--- config.mk ---
export PLATFORM = asap7
export DESIGN_NAME = clk_en_gen_flat
export DESIGN_NICKNAME = d
export VERILOG_FILES = /design/src/rtl/clk_en_gen_if.sv /design/src/rtl/clk_en_gen.sv /design/src/flat_wrapper.sv
export SDC_FILE = /design/constraint.sdc
export NUM_CORES = 1
export LEC_CHECK = 0
export BUFFER_PORTS_ARGS = -buffer_cell BUFx2_ASAP7_75t_R
export CORE_MARGIN = 1
export CORE_UTILIZATION = 61
export CORNER = BC
export DETAILED_ROUTE_END_ITERATION = 8
export PLACE_DENSITY_LB_ADDON = 0.08
export SYNTH_ARGS = -nofsm -noshare
export SYNTH_HDL_FRONTEND = slang
export SYNTH_SLANG_ARGS = --single-unit
--- constraint.sdc ---
# times in ps, capacitances in fF
create_clock -name clk_50M -period 340 [get_ports clk_50M]
set_input_delay 17 -clock clk_50M [delete_from_list [all_inputs] [get_ports clk_50M]]
set_output_delay 17 -clock clk_50M [all_outputs]
set_load 2 [all_outputs]
--- src/rtl/clk_en_gen_if.sv ---
// Control/status bundle for the multi-channel clock-enable generator.
// The master drives enables, divisors and strobes; the slave returns the registered outputs.
interface clk_en_gen_if #(
    parameter int N_CH  = 4,
    parameter int CNT_W = 19
);
    logic [N_CH-1:0]       en;
    logic [N_CH*CNT_W-1:0] div_in;
    logic [N_CH-1:0]       load;
    logic                  sync;
    logic [N_CH-1:0]       tick;
    logic [N_CH-1:0]       sq;
    logic [N_CH-1:0]       pend;

    modport master (output en, div_in, load, sync, input  tick, sq, pend);
    modport slave  (input  en, div_in, load, sync, output tick, sq, pend);
endinterface

--- src/rtl/clk_en_gen.sv ---
// N_CH independent programmable dividers on clk_50M, each emitting a one-cycle tick
// and a 50%-duty square wave; divisor updates are shadowed and applied at period boundaries.
module clk_en_ch #(
    parameter int CNT_W   = 19,
    parameter int DEF_DIV = 49_999
) (
    input  logic             clk_50M,
    input  logic             rst_n,
    input  logic             en,
    input  logic [CNT_W-1:0] div_in,
    input  logic             load,
    input  logic             sync,
    output logic             tick,
    output logic             sq,
    output logic             pend
);
    logic [CNT_W-1:0] cnt, div_act, div_sh, nxt_div;

    // Divisor that takes over at a boundary: a same-edge load beats a pending shadow.
    always_comb begin
        nxt_div = div_act;
        if (load)      nxt_div = div_in;
        else if (pend) nxt_div = div_sh;
    end

    always_ff @(posedge clk_50M or negedge rst_n) begin
        if (!rst_n) begin
            cnt     <= '0;
            div_act <= CNT_W'(DEF_DIV);
            div_sh  <= CNT_W'(DEF_DIV);
            pend    <= 1'b0;
            tick    <= 1'b0;
            sq      <= 1'b0;
        end else if (sync || !en) begin
            cnt     <= '0;
            tick    <= 1'b0;
            sq      <= 1'b0;
            div_act <= nxt_div;
            div_sh  <= nxt_div;
            pend    <= 1'b0;
        end else if (cnt == div_act) begin
            cnt     <= '0;
            tick    <= 1'b1;
            sq      <= ~sq;
            div_act <= nxt_div;
            div_sh  <= nxt_div;
            pend    <= 1'b0;
        end else begin
            cnt  <= cnt + CNT_W'(1);
            tick <= 1'b0;
            // Mid-period loads only park in the shadow; last one wins.
            if (load) begin
                div_sh <= div_in;
                pend   <= 1'b1;
            end
        end
    end
endmodule

module clk_en_gen #(
    parameter int N_CH    = 4,
    parameter int CNT_W   = 19,
    parameter int DEF_DIV = 49_999
) (
    input  logic         clk_50M,
    input  logic         rst_n,
    clk_en_gen_if.slave  bus
);
    logic [N_CH-1:0] tick_w, sq_w, pend_w;

    for (genvar i = 0; i < N_CH; i++) begin : g_ch
        clk_en_ch #(.CNT_W(CNT_W), .DEF_DIV(DEF_DIV)) u_ch (
            .clk_50M (clk_50M),
            .rst_n   (rst_n),
            .en      (bus.en[i]),
            .div_in  (bus.div_in[i*CNT_W +: CNT_W]),
            .load    (bus.load[i]),
            .sync    (bus.sync),
            .tick    (tick_w[i]),
            .sq      (sq_w[i]),
            .pend    (pend_w[i])
        );
    end

    assign bus.tick = tick_w;
    assign bus.sq   = sq_w;
    assign bus.pend = pend_w;
endmodule

--- src/flat_wrapper.sv ---
// flat-port wrapper written by rule: the top's interface ports become plain ports
module clk_en_gen_flat 
#(
    parameter int N_CH    = 4,
    parameter int CNT_W   = 19,
    parameter int DEF_DIV = 49_999
)
  (clk_50M, rst_n, bus_en, bus_div_in, bus_load, bus_sync, bus_tick, bus_sq, bus_pend);
  clk_en_gen_if #(.N_CH(N_CH), .CNT_W(CNT_W)) bus_i ();
  input  logic clk_50M;
  input  logic rst_n;
  input wire logic [$bits(bus_i.en)-1:0] bus_en;
  input wire logic [$bits(bus_i.div_in)-1:0] bus_div_in;
  input wire logic [$bits(bus_i.load)-1:0] bus_load;
  input wire logic [$bits(bus_i.sync)-1:0] bus_sync;
  output wire logic [$bits(bus_i.tick)-1:0] bus_tick;
  output wire logic [$bits(bus_i.sq)-1:0] bus_sq;
  output wire logic [$bits(bus_i.pend)-1:0] bus_pend;
  assign bus_i.en = bus_en;
  assign bus_i.div_in = bus_div_in;
  assign bus_i.load = bus_load;
  assign bus_i.sync = bus_sync;
  assign bus_tick = bus_i.tick;
  assign bus_sq = bus_i.sq;
  assign bus_pend = bus_i.pend;
  clk_en_gen #(.N_CH(N_CH), .CNT_W(CNT_W), .DEF_DIV(DEF_DIV)) u_core (.clk_50M(clk_50M), .rst_n(rst_n), .bus(bus_i));
endmodule
==> results of run 1 <==
-- layout make-up --
| class | count | area [um2] |
|---|---|---|
| Multi-Input combinational cell | 814 | 90.43 |
| Clock buffer | 51 | 7.173 |
| Inverter | 100 | 4.374 |
| Tap cell | 130 | 3.791 |
| Tie cell | 240 | 10.50 |
| Timing Repair Buffer | 493 | 36.46 |
| Clock inverter | 1 | 0.1021 |
| Sequential cell | 240 | 90.98 |
| Fill cell | 1406 | 67.04 |
-- worst max-delay path by stage --
| stage | from | to | slack [ps] | cells past startpoint |
|---|---|---|---|---|
| final | u_core.g_ch[3].u_ch.cnt[10] | u_core.g_ch[3].u_ch.div_sh[18] | 34 | 7 |
| after global routing | u_core.g_ch[3].u_ch.cnt[10] | u_core.g_ch[3].u_ch.div_sh[18] | 25 | 7 |
| after floorplan | u_core.g_ch[2].u_ch.cnt[0] | u_core.g_ch[2].u_ch.cnt[18] | 75 | 7 |
| after global placement | u_core.g_ch[3].u_ch.cnt[10] | u_core.g_ch[3].u_ch.div_sh[15] | 56 | 6 |
| after detailed placement | u_core.g_ch[3].u_ch.cnt[10] | u_core.g_ch[3].u_ch.div_sh[15] | 55 | 6 |
| after CTS | u_core.g_ch[3].u_ch.div_act[4] | u_core.g_ch[3].u_ch.div_sh[7] | 40 | 7 |
-- metal layers --
metal | GRT usage [%] | wire (um)
M3 | 26.66 | 2144
M4 | 2.290 | 445
M2 | 29.85 | 1435
M7 | 0 | 0
M5 | 1.941 | 93
M6 | 0 | 0
-- report_power, final --
| group | internal, mW | switching [mW] |
|---|---|---|
| combinational | 0.317 | 0.268 |
| sequential | 0.866 | 0.102 |
| clock | 0.517 | 0.381 |
| total | 1.70 | 0.750 |
-- cell usage after synthesis, drive strengths merged, types with 2 or more instances --
library cell	n	area, um2
OAI21	17	1.983
OAI22	77	11.23
NAND2	144	12.60
INV	100	4.374
AND3	99	8.661
OR3	24	2.245
OR2	28	2.508
OA21	97	9.900
XOR2	25	4.010
NOR2	63	5.570
AOI21	8	0.9331
AND4	12	1.225
DFFASRHQN	240	90.98
AND2	24	2.100
OR4	15	1.545
BUF	96	7.100
AO21	2	0.1750
XNOR2	62	9.944
OR5	8	0.9331
OA211	22	2.566
AO221	57	8.311
AO22	25	3.281
AND5	3	0.3499
-- flip-flops by register name, summed over array words and instances, names as in the netlist --
| signal | count |
|---|---|
| u_core.g_ch.u_ch.div_act | 76 |
| u_core.g_ch.u_ch.div_sh | 76 |
| u_core.g_ch.u_ch.tick | 4 |
| u_core.g_ch.u_ch.sq | 4 |
| u_core.g_ch.u_ch.cnt | 76 |
| u_core.g_ch.u_ch.pend | 4 |
-- logic make-up (layout without fill, tap and decap cells) --
kind of cell | Yosys count | count (layout)
flops | 240 | 240
xor+xnor | 87 | 87
simple gates | 420 | 420
buf+inv | 196 | 645
compound gates | 307 | 307
other cells | 1 | 240
-- metrics by stage --
| stage | worst slack, ps | utilization, % | cell area, um2 | hold WS (ps) |
|---|---|---|---|---|
| global placement | 56.27 | 67.32 | 209.3 | 29.74 |
| finish | 33.68 | 78.43 | 243.8 | 3.901 |
| CTS | 40.45 | 77.64 | 241.3 | -9.522 |
| floorplan | 75.32 | - | 203.4 | -8.792 |
| global route | 25.04 | 78.43 | 243.8 | -0.2288 |
| detailed placement | 55.17 | 67.32 | 209.3 | 29.63 |
-- worst max-delay path, cell delays in order, from the launching register on --
cell and delay, ps:
DFFASRHQNx1 54, XOR2x2 24, OR4x1 26, OR5x1 36, OA31x2 38, NOR2x1 58
AO221x1 34, BUFx2 14
-- what timing repair did --
item | in CTS | in global routing
hold buffers | 340 | 34
hold endpoints to repair | 224 | 57
setup buffers | 0 | 0
==> results.yml, run 1 <==
cts:
  ctsHtreeMaxLevel: 1
  cts_tree: "done"
  numCtsBuffers: 28
  clk_pin_slew_worst_paths_ps: 12
  cts_buffer_depth: 3
  root_buffer: "BUFx4"
  post_cts_resized: 0
  cts.sinks: 240
  clkLatencyLatePin_ps: 76
floorplan:
  pin_count: 99
  core_region_area_um2: 310.8
  fp-row-count: 65
  dieHeight_um: 19.78
  die_area_um2: 391.4
  die_w_um: 19.78
  initial_core_util_pct: 62.06
logic_synthesis:
  synth-simple-area-share_pct: 19.56
  synth_xor_area_share_pct: 7.232
  synth_top_flop_cell: "DFFASRHQNx1"
  synth_cell_types: 32
  ys_ff_latch: 240
  synth_comb_area_leader: "compound AO/OA/AOI/OAI gates"
  yosysSeqAreaShare_pct: 47.16
  synthCells: 1251
  ys_async_sr_fraction_pct: 100.0
  synth-adder-area-share_pct: 0
  synth_compound_area_share_pct: 20.08
  yosysWarnings: 1
  syn_area_per_cell_um2: 0.1542
  syn-cell-area_um2: 192.9
global_routing:
  grt_remaining_overflow: 0
  grt_usage_pct: 12.45
  grt_max_degree: 59
  grt_pass1_wl_mm: 6.503
  first_global_vias: 13407
sta:
  finalCriticalPeriod_ps: 306.3
  finalCritPeriodShare_pct: 90.09
  hold_viol: 0
  rsz0062_at_grt: "false"
  finalMaxSlewViolations: 0
  fmax_mhz: 3265
  setup_tns_ps: 0
  finClkSkew_ps: 6.443
  slew_headroom_pct: 45.34
  worst_pin_slew_ps: 174.9
  finalSetupViolations: 0
min_path:
  min_path_type: "in -> reg"
  hold_end: "u_core.g_ch[2].u_ch.div_act[9]"
  hold_depth: 7
  hold_start: "bus_div_in[47]"
power_and_ir_drop:
  leakage_nw: 114.7
  fin_total_pwr_mw: 2.450
  peakVddDrop_v: 0.003230
  powerDensity_mw_per_mm2: 10050
setup_path:
  reg2reg_depth: 7
  crit_path_end_kind: "flip-flop"
  worst_setup_path_start_kind: "flip-flop"
  regToRegEndpoint: "u_core.g_ch[3].u_ch.div_sh[18]"
  reg2reg_slack_ps: 34
  required_ps: 400
  crit_fanout: 19
  cp.arrival_ps: 367
  crit_type: "reg -> reg"
  r2r-start: "u_core.g_ch[3].u_ch.cnt[10]"
finish:
  drive_above_1_share_pct: 41.77
  area_growth_pct: 26.38
  diodes: 0
  instances_no_fill: 2069
  final_common_cell: "BUFx2"
  nNetsFinal: 2004
  final_cell_mix: "BUFx2 (486), DFFASRHQNx1 (240), TIEHIx1 (240)"
flow_run:
  drv_cap: 0
placement:
  gp_congestion: 0.5647
  port_buffers: 98
  dp_hpwl_mm: 2.454
  dp.cells: 1643
route:
  ant_nets: 0
  viasPerCell: 7.187
  vias: 14870
  drc: 0
  drt_iter0_drc: 449
  wirelength_mm: 4.118
  drt_first_pass_iters: 4
  wl_per_cell_um: 1.990
run_status:
  status: "finished clean"
No activity file was read; power rests on OpenSTA's default activity.
==> run 2: changes to the inputs <==
Settings changed: CELL_PAD_IN_SITES_DETAIL_PLACEMENT set to 1, CELL_PAD_IN_SITES_GLOBAL_PLACEMENT set to 2, CORE_MARGIN 1 to 1.2, CORE_UTILIZATION 61 to 43, GPL_TIMING_DRIVEN set to 1.
==> results.yml, run 2 (synthesized netlist as in run 1, its figures left out) <==
sta:
  finalMaxSlewViolations: 0
  hold_viol: 0
  finalCritPeriodShare_pct: 87.10
  setup_tns_ps: 0
  slew_headroom_pct: 31.42
  finalCriticalPeriod_ps: 296.1
  finalSetupViolations: 0
  worst_pin_slew_ps: 219.5
  rsz0062_at_grt: "false"
  fmax_mhz: 3377
  finClkSkew_ps: 5.809
finish:
  multi_input_area_um2: 90.43
  nFillCells: 3147
  instances_no_fill: 2174
  nNetsFinal: 2086
  seq_area_um2: 90.98
  diodes: 0
  final_cell_mix: "BUFx2 (550), DFFASRHQNx1 (240), TIEHIx1 (240)"
  design_area_um2: 252.0
  area_growth_pct: 30.64
  drive_above_1_share_pct: 44.11
  biggestRegsByFlops: "u_core.g_ch.u_ch.cnt (76), u_core.g_ch.u_ch.div_act (76), u_core.g_ch.u_ch.div_sh (76)"
  final_common_cell: "BUFx2"
cts:
  clkLatencyLatePin_ps: 78
  numCtsBuffers: 30
  cts_buffer_depth: 3
  cts_hold_buf: 348
  cts_tree: "done"
  clk_pin_slew_worst_paths_ps: 12
  root_buffer: "BUFx4"
  post_cts_resized: 0
  cts.sinks: 240
  post-cts-setup-buffers: 0
  ctsHtreeMaxLevel: 1
power_and_ir_drop:
  leakage_nw: 120.2
  fin_total_pwr_mw: 2.636
  peakVddDrop_v: 0.005411
  clkPwrFrac_pct: 39.9
  power.share.switching_pct: 29.48
  powerDensity_mw_per_mm2: 10460
  seqPwrFrac_pct: 36.7
  cell_internal_pwr_mw: 1.859
  power_switching_mw: 0.7770
  comb_power_share_pct: 23.3
setup_path:
  cp_cell_sequence: "XNOR2x2 > AND4x1 > AND5x1 > AOI22x1 > BUFx3 > OA21x2 > AO22x1 > BUFx2"
  reg2reg_slack_ps: 44
  critPathMaxStageDelay_ps: 57
  crit_path_end_kind: "flip-flop"
  cp_slowest_cell: "DFFASRHQNx1"
  worst_setup_path_start_kind: "flip-flop"
  required_ps: 411
  cp.arrival_ps: 367
  crit_type: "reg -> reg"
  crit_fanout: 38
  worst-path-buf-inv: 2
  crit_family: "compound AO/OA/AOI/OAI gates"
placement:
  port_buffers: 98
  dp.cells: 1677
  gp_congestion: 0.5423
  dp_hpwl_mm: 2.837
  place_area_um2: 211.0
floorplan:
  fp-row-count: 77
  die_w_um: 23.58
  pin_count: 99
  core_region_area_um2: 439.0
  die_area_um2: 556.1
  initial_core_util_pct: 43.95
  dieHeight_um: 23.58
global_routing:
  grt_usage_pct: 9.894
  grt_pass1_wl_mm: 7.326
  grt_max_degree: 60
  first_global_vias: 13934
  grt_remaining_overflow: 0
route:
  drt_first_pass_iters: 4
  ant_nets: 0
  wl_per_cell_um: 2.251
  viasPerCell: 6.973
  drc: 0
  vias: 15159
  drt_iter0_drc: 435
  wirelength_mm: 4.894
min_path:
  min_path_type: "in -> reg"
flow_run:
  drv_cap: 0
run_status:
  status: "finished clean"
==> run 2: cell count changes in the layout (fill, tap and decap cells not counted), sizes merged <==
cell,change
BUF,+82
INV,-1
==> run 2: power by group through the flow <==
| stage | logic (mW) | registers, mW | clock network (mW) |
|---|---|---|---|
| 5_1_grt | 0.643 | 0.974 | 1.10 |
| 3_3_place_gp | 0.463 | 0.981 | 0 |
| 3_5_place_dp | 0.467 | 0.982 | 0 |
| 6_report | 0.615 | 0.968 | 1.05 |
| 4_1_cts | 0.580 | 0.967 | 1.07 |
| 2_1_floorplan | 0.381 | 0.965 | 0 |
==> run 2: worst paths after layout <==
kind,startpoint,to,cells after the start
max,u_core.g_ch[2].u_ch.cnt[0],u_core.g_ch[2].u_ch.div_sh[5],8
min,bus_div_in[36],u_core.g_ch[1].u_ch.div_act[17],7
max reg2reg,u_core.g_ch[2].u_ch.cnt[0],u_core.g_ch[2].u_ch.div_sh[5],8
min reg2reg,u_core.g_ch[0].u_ch.div_act[0],u_core.g_ch[0].u_ch.div_act[0],1
max in group asynchronous,rst_n,u_core.g_ch[0].u_ch.div_sh[0],6
min in group asynchronous,rst_n,u_core.g_ch[1].u_ch.div_sh[9],5
==> run 2: final cells by class <==
cell class	count	area share [%]
Timing Repair Buffer	573	16.91
Tie cell	240	4.165
Clock buffer	53	3.436
Tap cell	154	1.782
Inverter	100	1.735
Multi-Input combinational cell	814	35.88
Sequential cell	240	36.10
==> run 2: layer usage <==
metal	GRT usage, %	vias to the layer above	routed length [um]
M1	-	5588	-
M2	23.42	8674	1896
M3	21.12	791	2525
M4	1.834	104	352
M5	1.727	2	120
M6	0	0	0
M7	0	-	0
==> run 2: per-stage QoR <==
stage          hold slack [ps]  setup WS [ps]  util (%)
6_report                 5.625          43.87     57.42
5_1_grt                  1.103          39.24     57.42
4_1_cts                 -24.09          54.86     55.82
3_5_place_dp             27.58          60.96     48.07
3_3_place_gp             25.66          65.45     48.07
2_1_floorplan           -8.792          75.32         -
==> run 2: tightest hold or removal path: stages <==
cell	delay (ps)
BUFx2	11
BUFx2	13
BUFx2	12
BUFx2	13
NAND2x1	8
OA21x2	14
OAI22x1	6
==> run 3: changes to the inputs <==
Settings changed: CORE_ASPECT_RATIO set to 0.7.
==> results.yml, run 3 (synthesized netlist as in run 1, its figures left out) <==
run_status:
  status: "finished clean"
finish:
  diodes: 0
  multi_input_area_um2: 90.43
  nNetsFinal: 1909
  final_util_pct: 53.60
  nFillCells: 3010
  final_cell_mix: "BUFx2 (387), DFFASRHQNx1 (240), TIEHIx1 (240)"
  area_growth_pct: 23.22
  final_common_cell: "BUFx2"
  seq_area_um2: 90.98
  biggestRegsByFlops: "u_core.g_ch.u_ch.cnt (76), u_core.g_ch.u_ch.div_act (76), u_core.g_ch.u_ch.div_sh (76)"
  drive_above_1_share_pct: 38.27
route:
  wirelength_mm: 4.416
  m3WireLength_mm: 2.106
  drc: 0
  vias: 14191
  ant_nets: 0
  drt_first_pass_iters: 4
  dr_wl_m4_um: 276
  drt-m2-wl_mm: 1.896
  wl_per_cell_um: 2.217
  drt_iter0_drc: 359
  viasPerCell: 7.124
setup_path:
  required_ps: 398
  crit_path_end_kind: "flip-flop"
  cp.arrival_ps: 356
  worst_setup_path_start_kind: "flip-flop"
  crit_type: "reg -> reg"
  crit_fanout: 31
floorplan:
  pin_count: 99
  die_w_um: 27.72
  fp-row-count: 65
  core_region_area_um2: 443.5
  initial_core_util_pct: 43.50
  dieHeight_um: 20.12
  die_area_um2: 557.7
sta:
  finalCriticalPeriod_ps: 298.3
  finalSetupViolations: 0
  setup_tns_ps: 0
  finalMaxSlewViolations: 0
  finClkSkew_ps: 6.428
  worst_pin_slew_ps: 190.0
  slew_headroom_pct: 40.63
  fmax_mhz: 3353
  rsz0062_at_grt: "false"
  hold_viol: 0
  finalCritPeriodShare_pct: 87.73
global_routing:
  grt_usage_pct: 9.431
  grt_remaining_overflow: 0
  grt_max_degree: 60
  grt_pass1_wl_mm: 6.940
  first_global_vias: 13358
cts:
  cts.sinks: 240
  cts_tree: "done"
  post-cts-setup-buffers: 0
  clkLatencyLatePin_ps: 64
  ctsHtreeMaxLevel: 1
  clk_pin_slew_worst_paths_ps: 18
  post_cts_resized: 0
  numCtsBuffers: 15
  cts_buffer_depth: 3
  root_buffer: "BUFx8"
min_path:
  min_path_type: "in -> reg"
power_and_ir_drop:
  peakVddDrop_v: 0.003913
  leakage_nw: 110.9
  powerDensity_mw_per_mm2: 10110
placement:
  dp_hpwl_mm: 2.876
  port_buffers: 98
  gp_congestion: 0.5572
flow_run:
  drv_cap: 0
run 3: changes by cell type in the layout (fill, tap and decap cells not counted), moves of 3 or more:
cell and delta:
BUFx2 -163, BUFx12 -4, BUFx3 -6, BUFx8 -28, BUFx4 -3, BUFx16f +12
run 3: worst paths after layout:
kind | startpoint | end | slack [ps] | cells past startpoint
worst max register to register | u_core.g_ch[3].u_ch.cnt[2] | u_core.g_ch[3].u_ch.div_sh[18] | 42 | 8
min in group asynchronous | rst_n | u_core.g_ch[3].u_ch.div_sh[9] | 7 | 5
max in group asynchronous | rst_n | u_core.g_ch[3].u_ch.div_sh[15] | 218 | 5
worst max-delay path | u_core.g_ch[3].u_ch.cnt[2] | u_core.g_ch[3].u_ch.div_sh[18] | 42 | 8
worst min-delay path | bus_div_in[33] | u_core.g_ch[1].u_ch.div_act[14] | 2 | 6
worst min register to register | u_core.g_ch[2].u_ch.div_act[13] | u_core.g_ch[2].u_ch.div_act[13] | 44 | 1
run 3: metrics by stage:
stage	power [mW]	hold WS (ps)	setup slack [ps]	std cells	instance area [um2]
2_1_floorplan	1.346	-8.792	75.32	1490	203.4
3_3_place_gp	1.445	24.68	65.77	1679	210.6
3_5_place_dp	1.449	25.40	64.34	1679	210.6
4_1_cts	2.416	0.1142	49.82	1990	237.6
5_1_grt	2.481	-0.1177	34.40	1992	237.7
6_report	2.403	1.686	41.72	1992	237.7
run 3: critical path: stages (launching register included):
cell and delay, ps:
DFFASRHQNx1 54, XOR2x2 25, OR4x1 24, OR5x1 37, OA31x2 38, BUFx6f 30
OA211x2 32, AO221x1 23, BUFx2 14
run 3: layout make-up:
cell class,instances,share of cell area (%)
inverters,100,1.840
flip-flops and latches,240,38.27
clock inverters,2,0.1104
clock buffers,22,2.435
well taps,163,1.999
tie cells,240,4.416
multi-input cells,814,38.04
repair buffers,411,12.89
run 3: per-layer routing:
layer	vias to the layer above	track usage, %
M7	-	0
M6	0	0
M5	2	1.831
M4	105	1.797
M3	615	18.59
M2	8249	23.90
M1	5220	-
run 3: power by group:
| part | total (mW) | leakage, nW | switching (mW) | internal [mW] |
|---|---|---|---|---|
| Clock | 0.873 | 5.94 | 0.390 | 0.483 |
| Sequential | 0.965 | 26.4 | 0.0999 | 0.865 |
| Combinational | 0.566 | 78.6 | 0.263 | 0.303 |
| Total | 2.40 | 111 | 0.752 | 1.65 |
run 3: repair_timing:
action,4_1_cts,5_1_grt
endpoints found under the setup margin,0,0
hold endpoints to repair,203,2
hold buffers,287,2
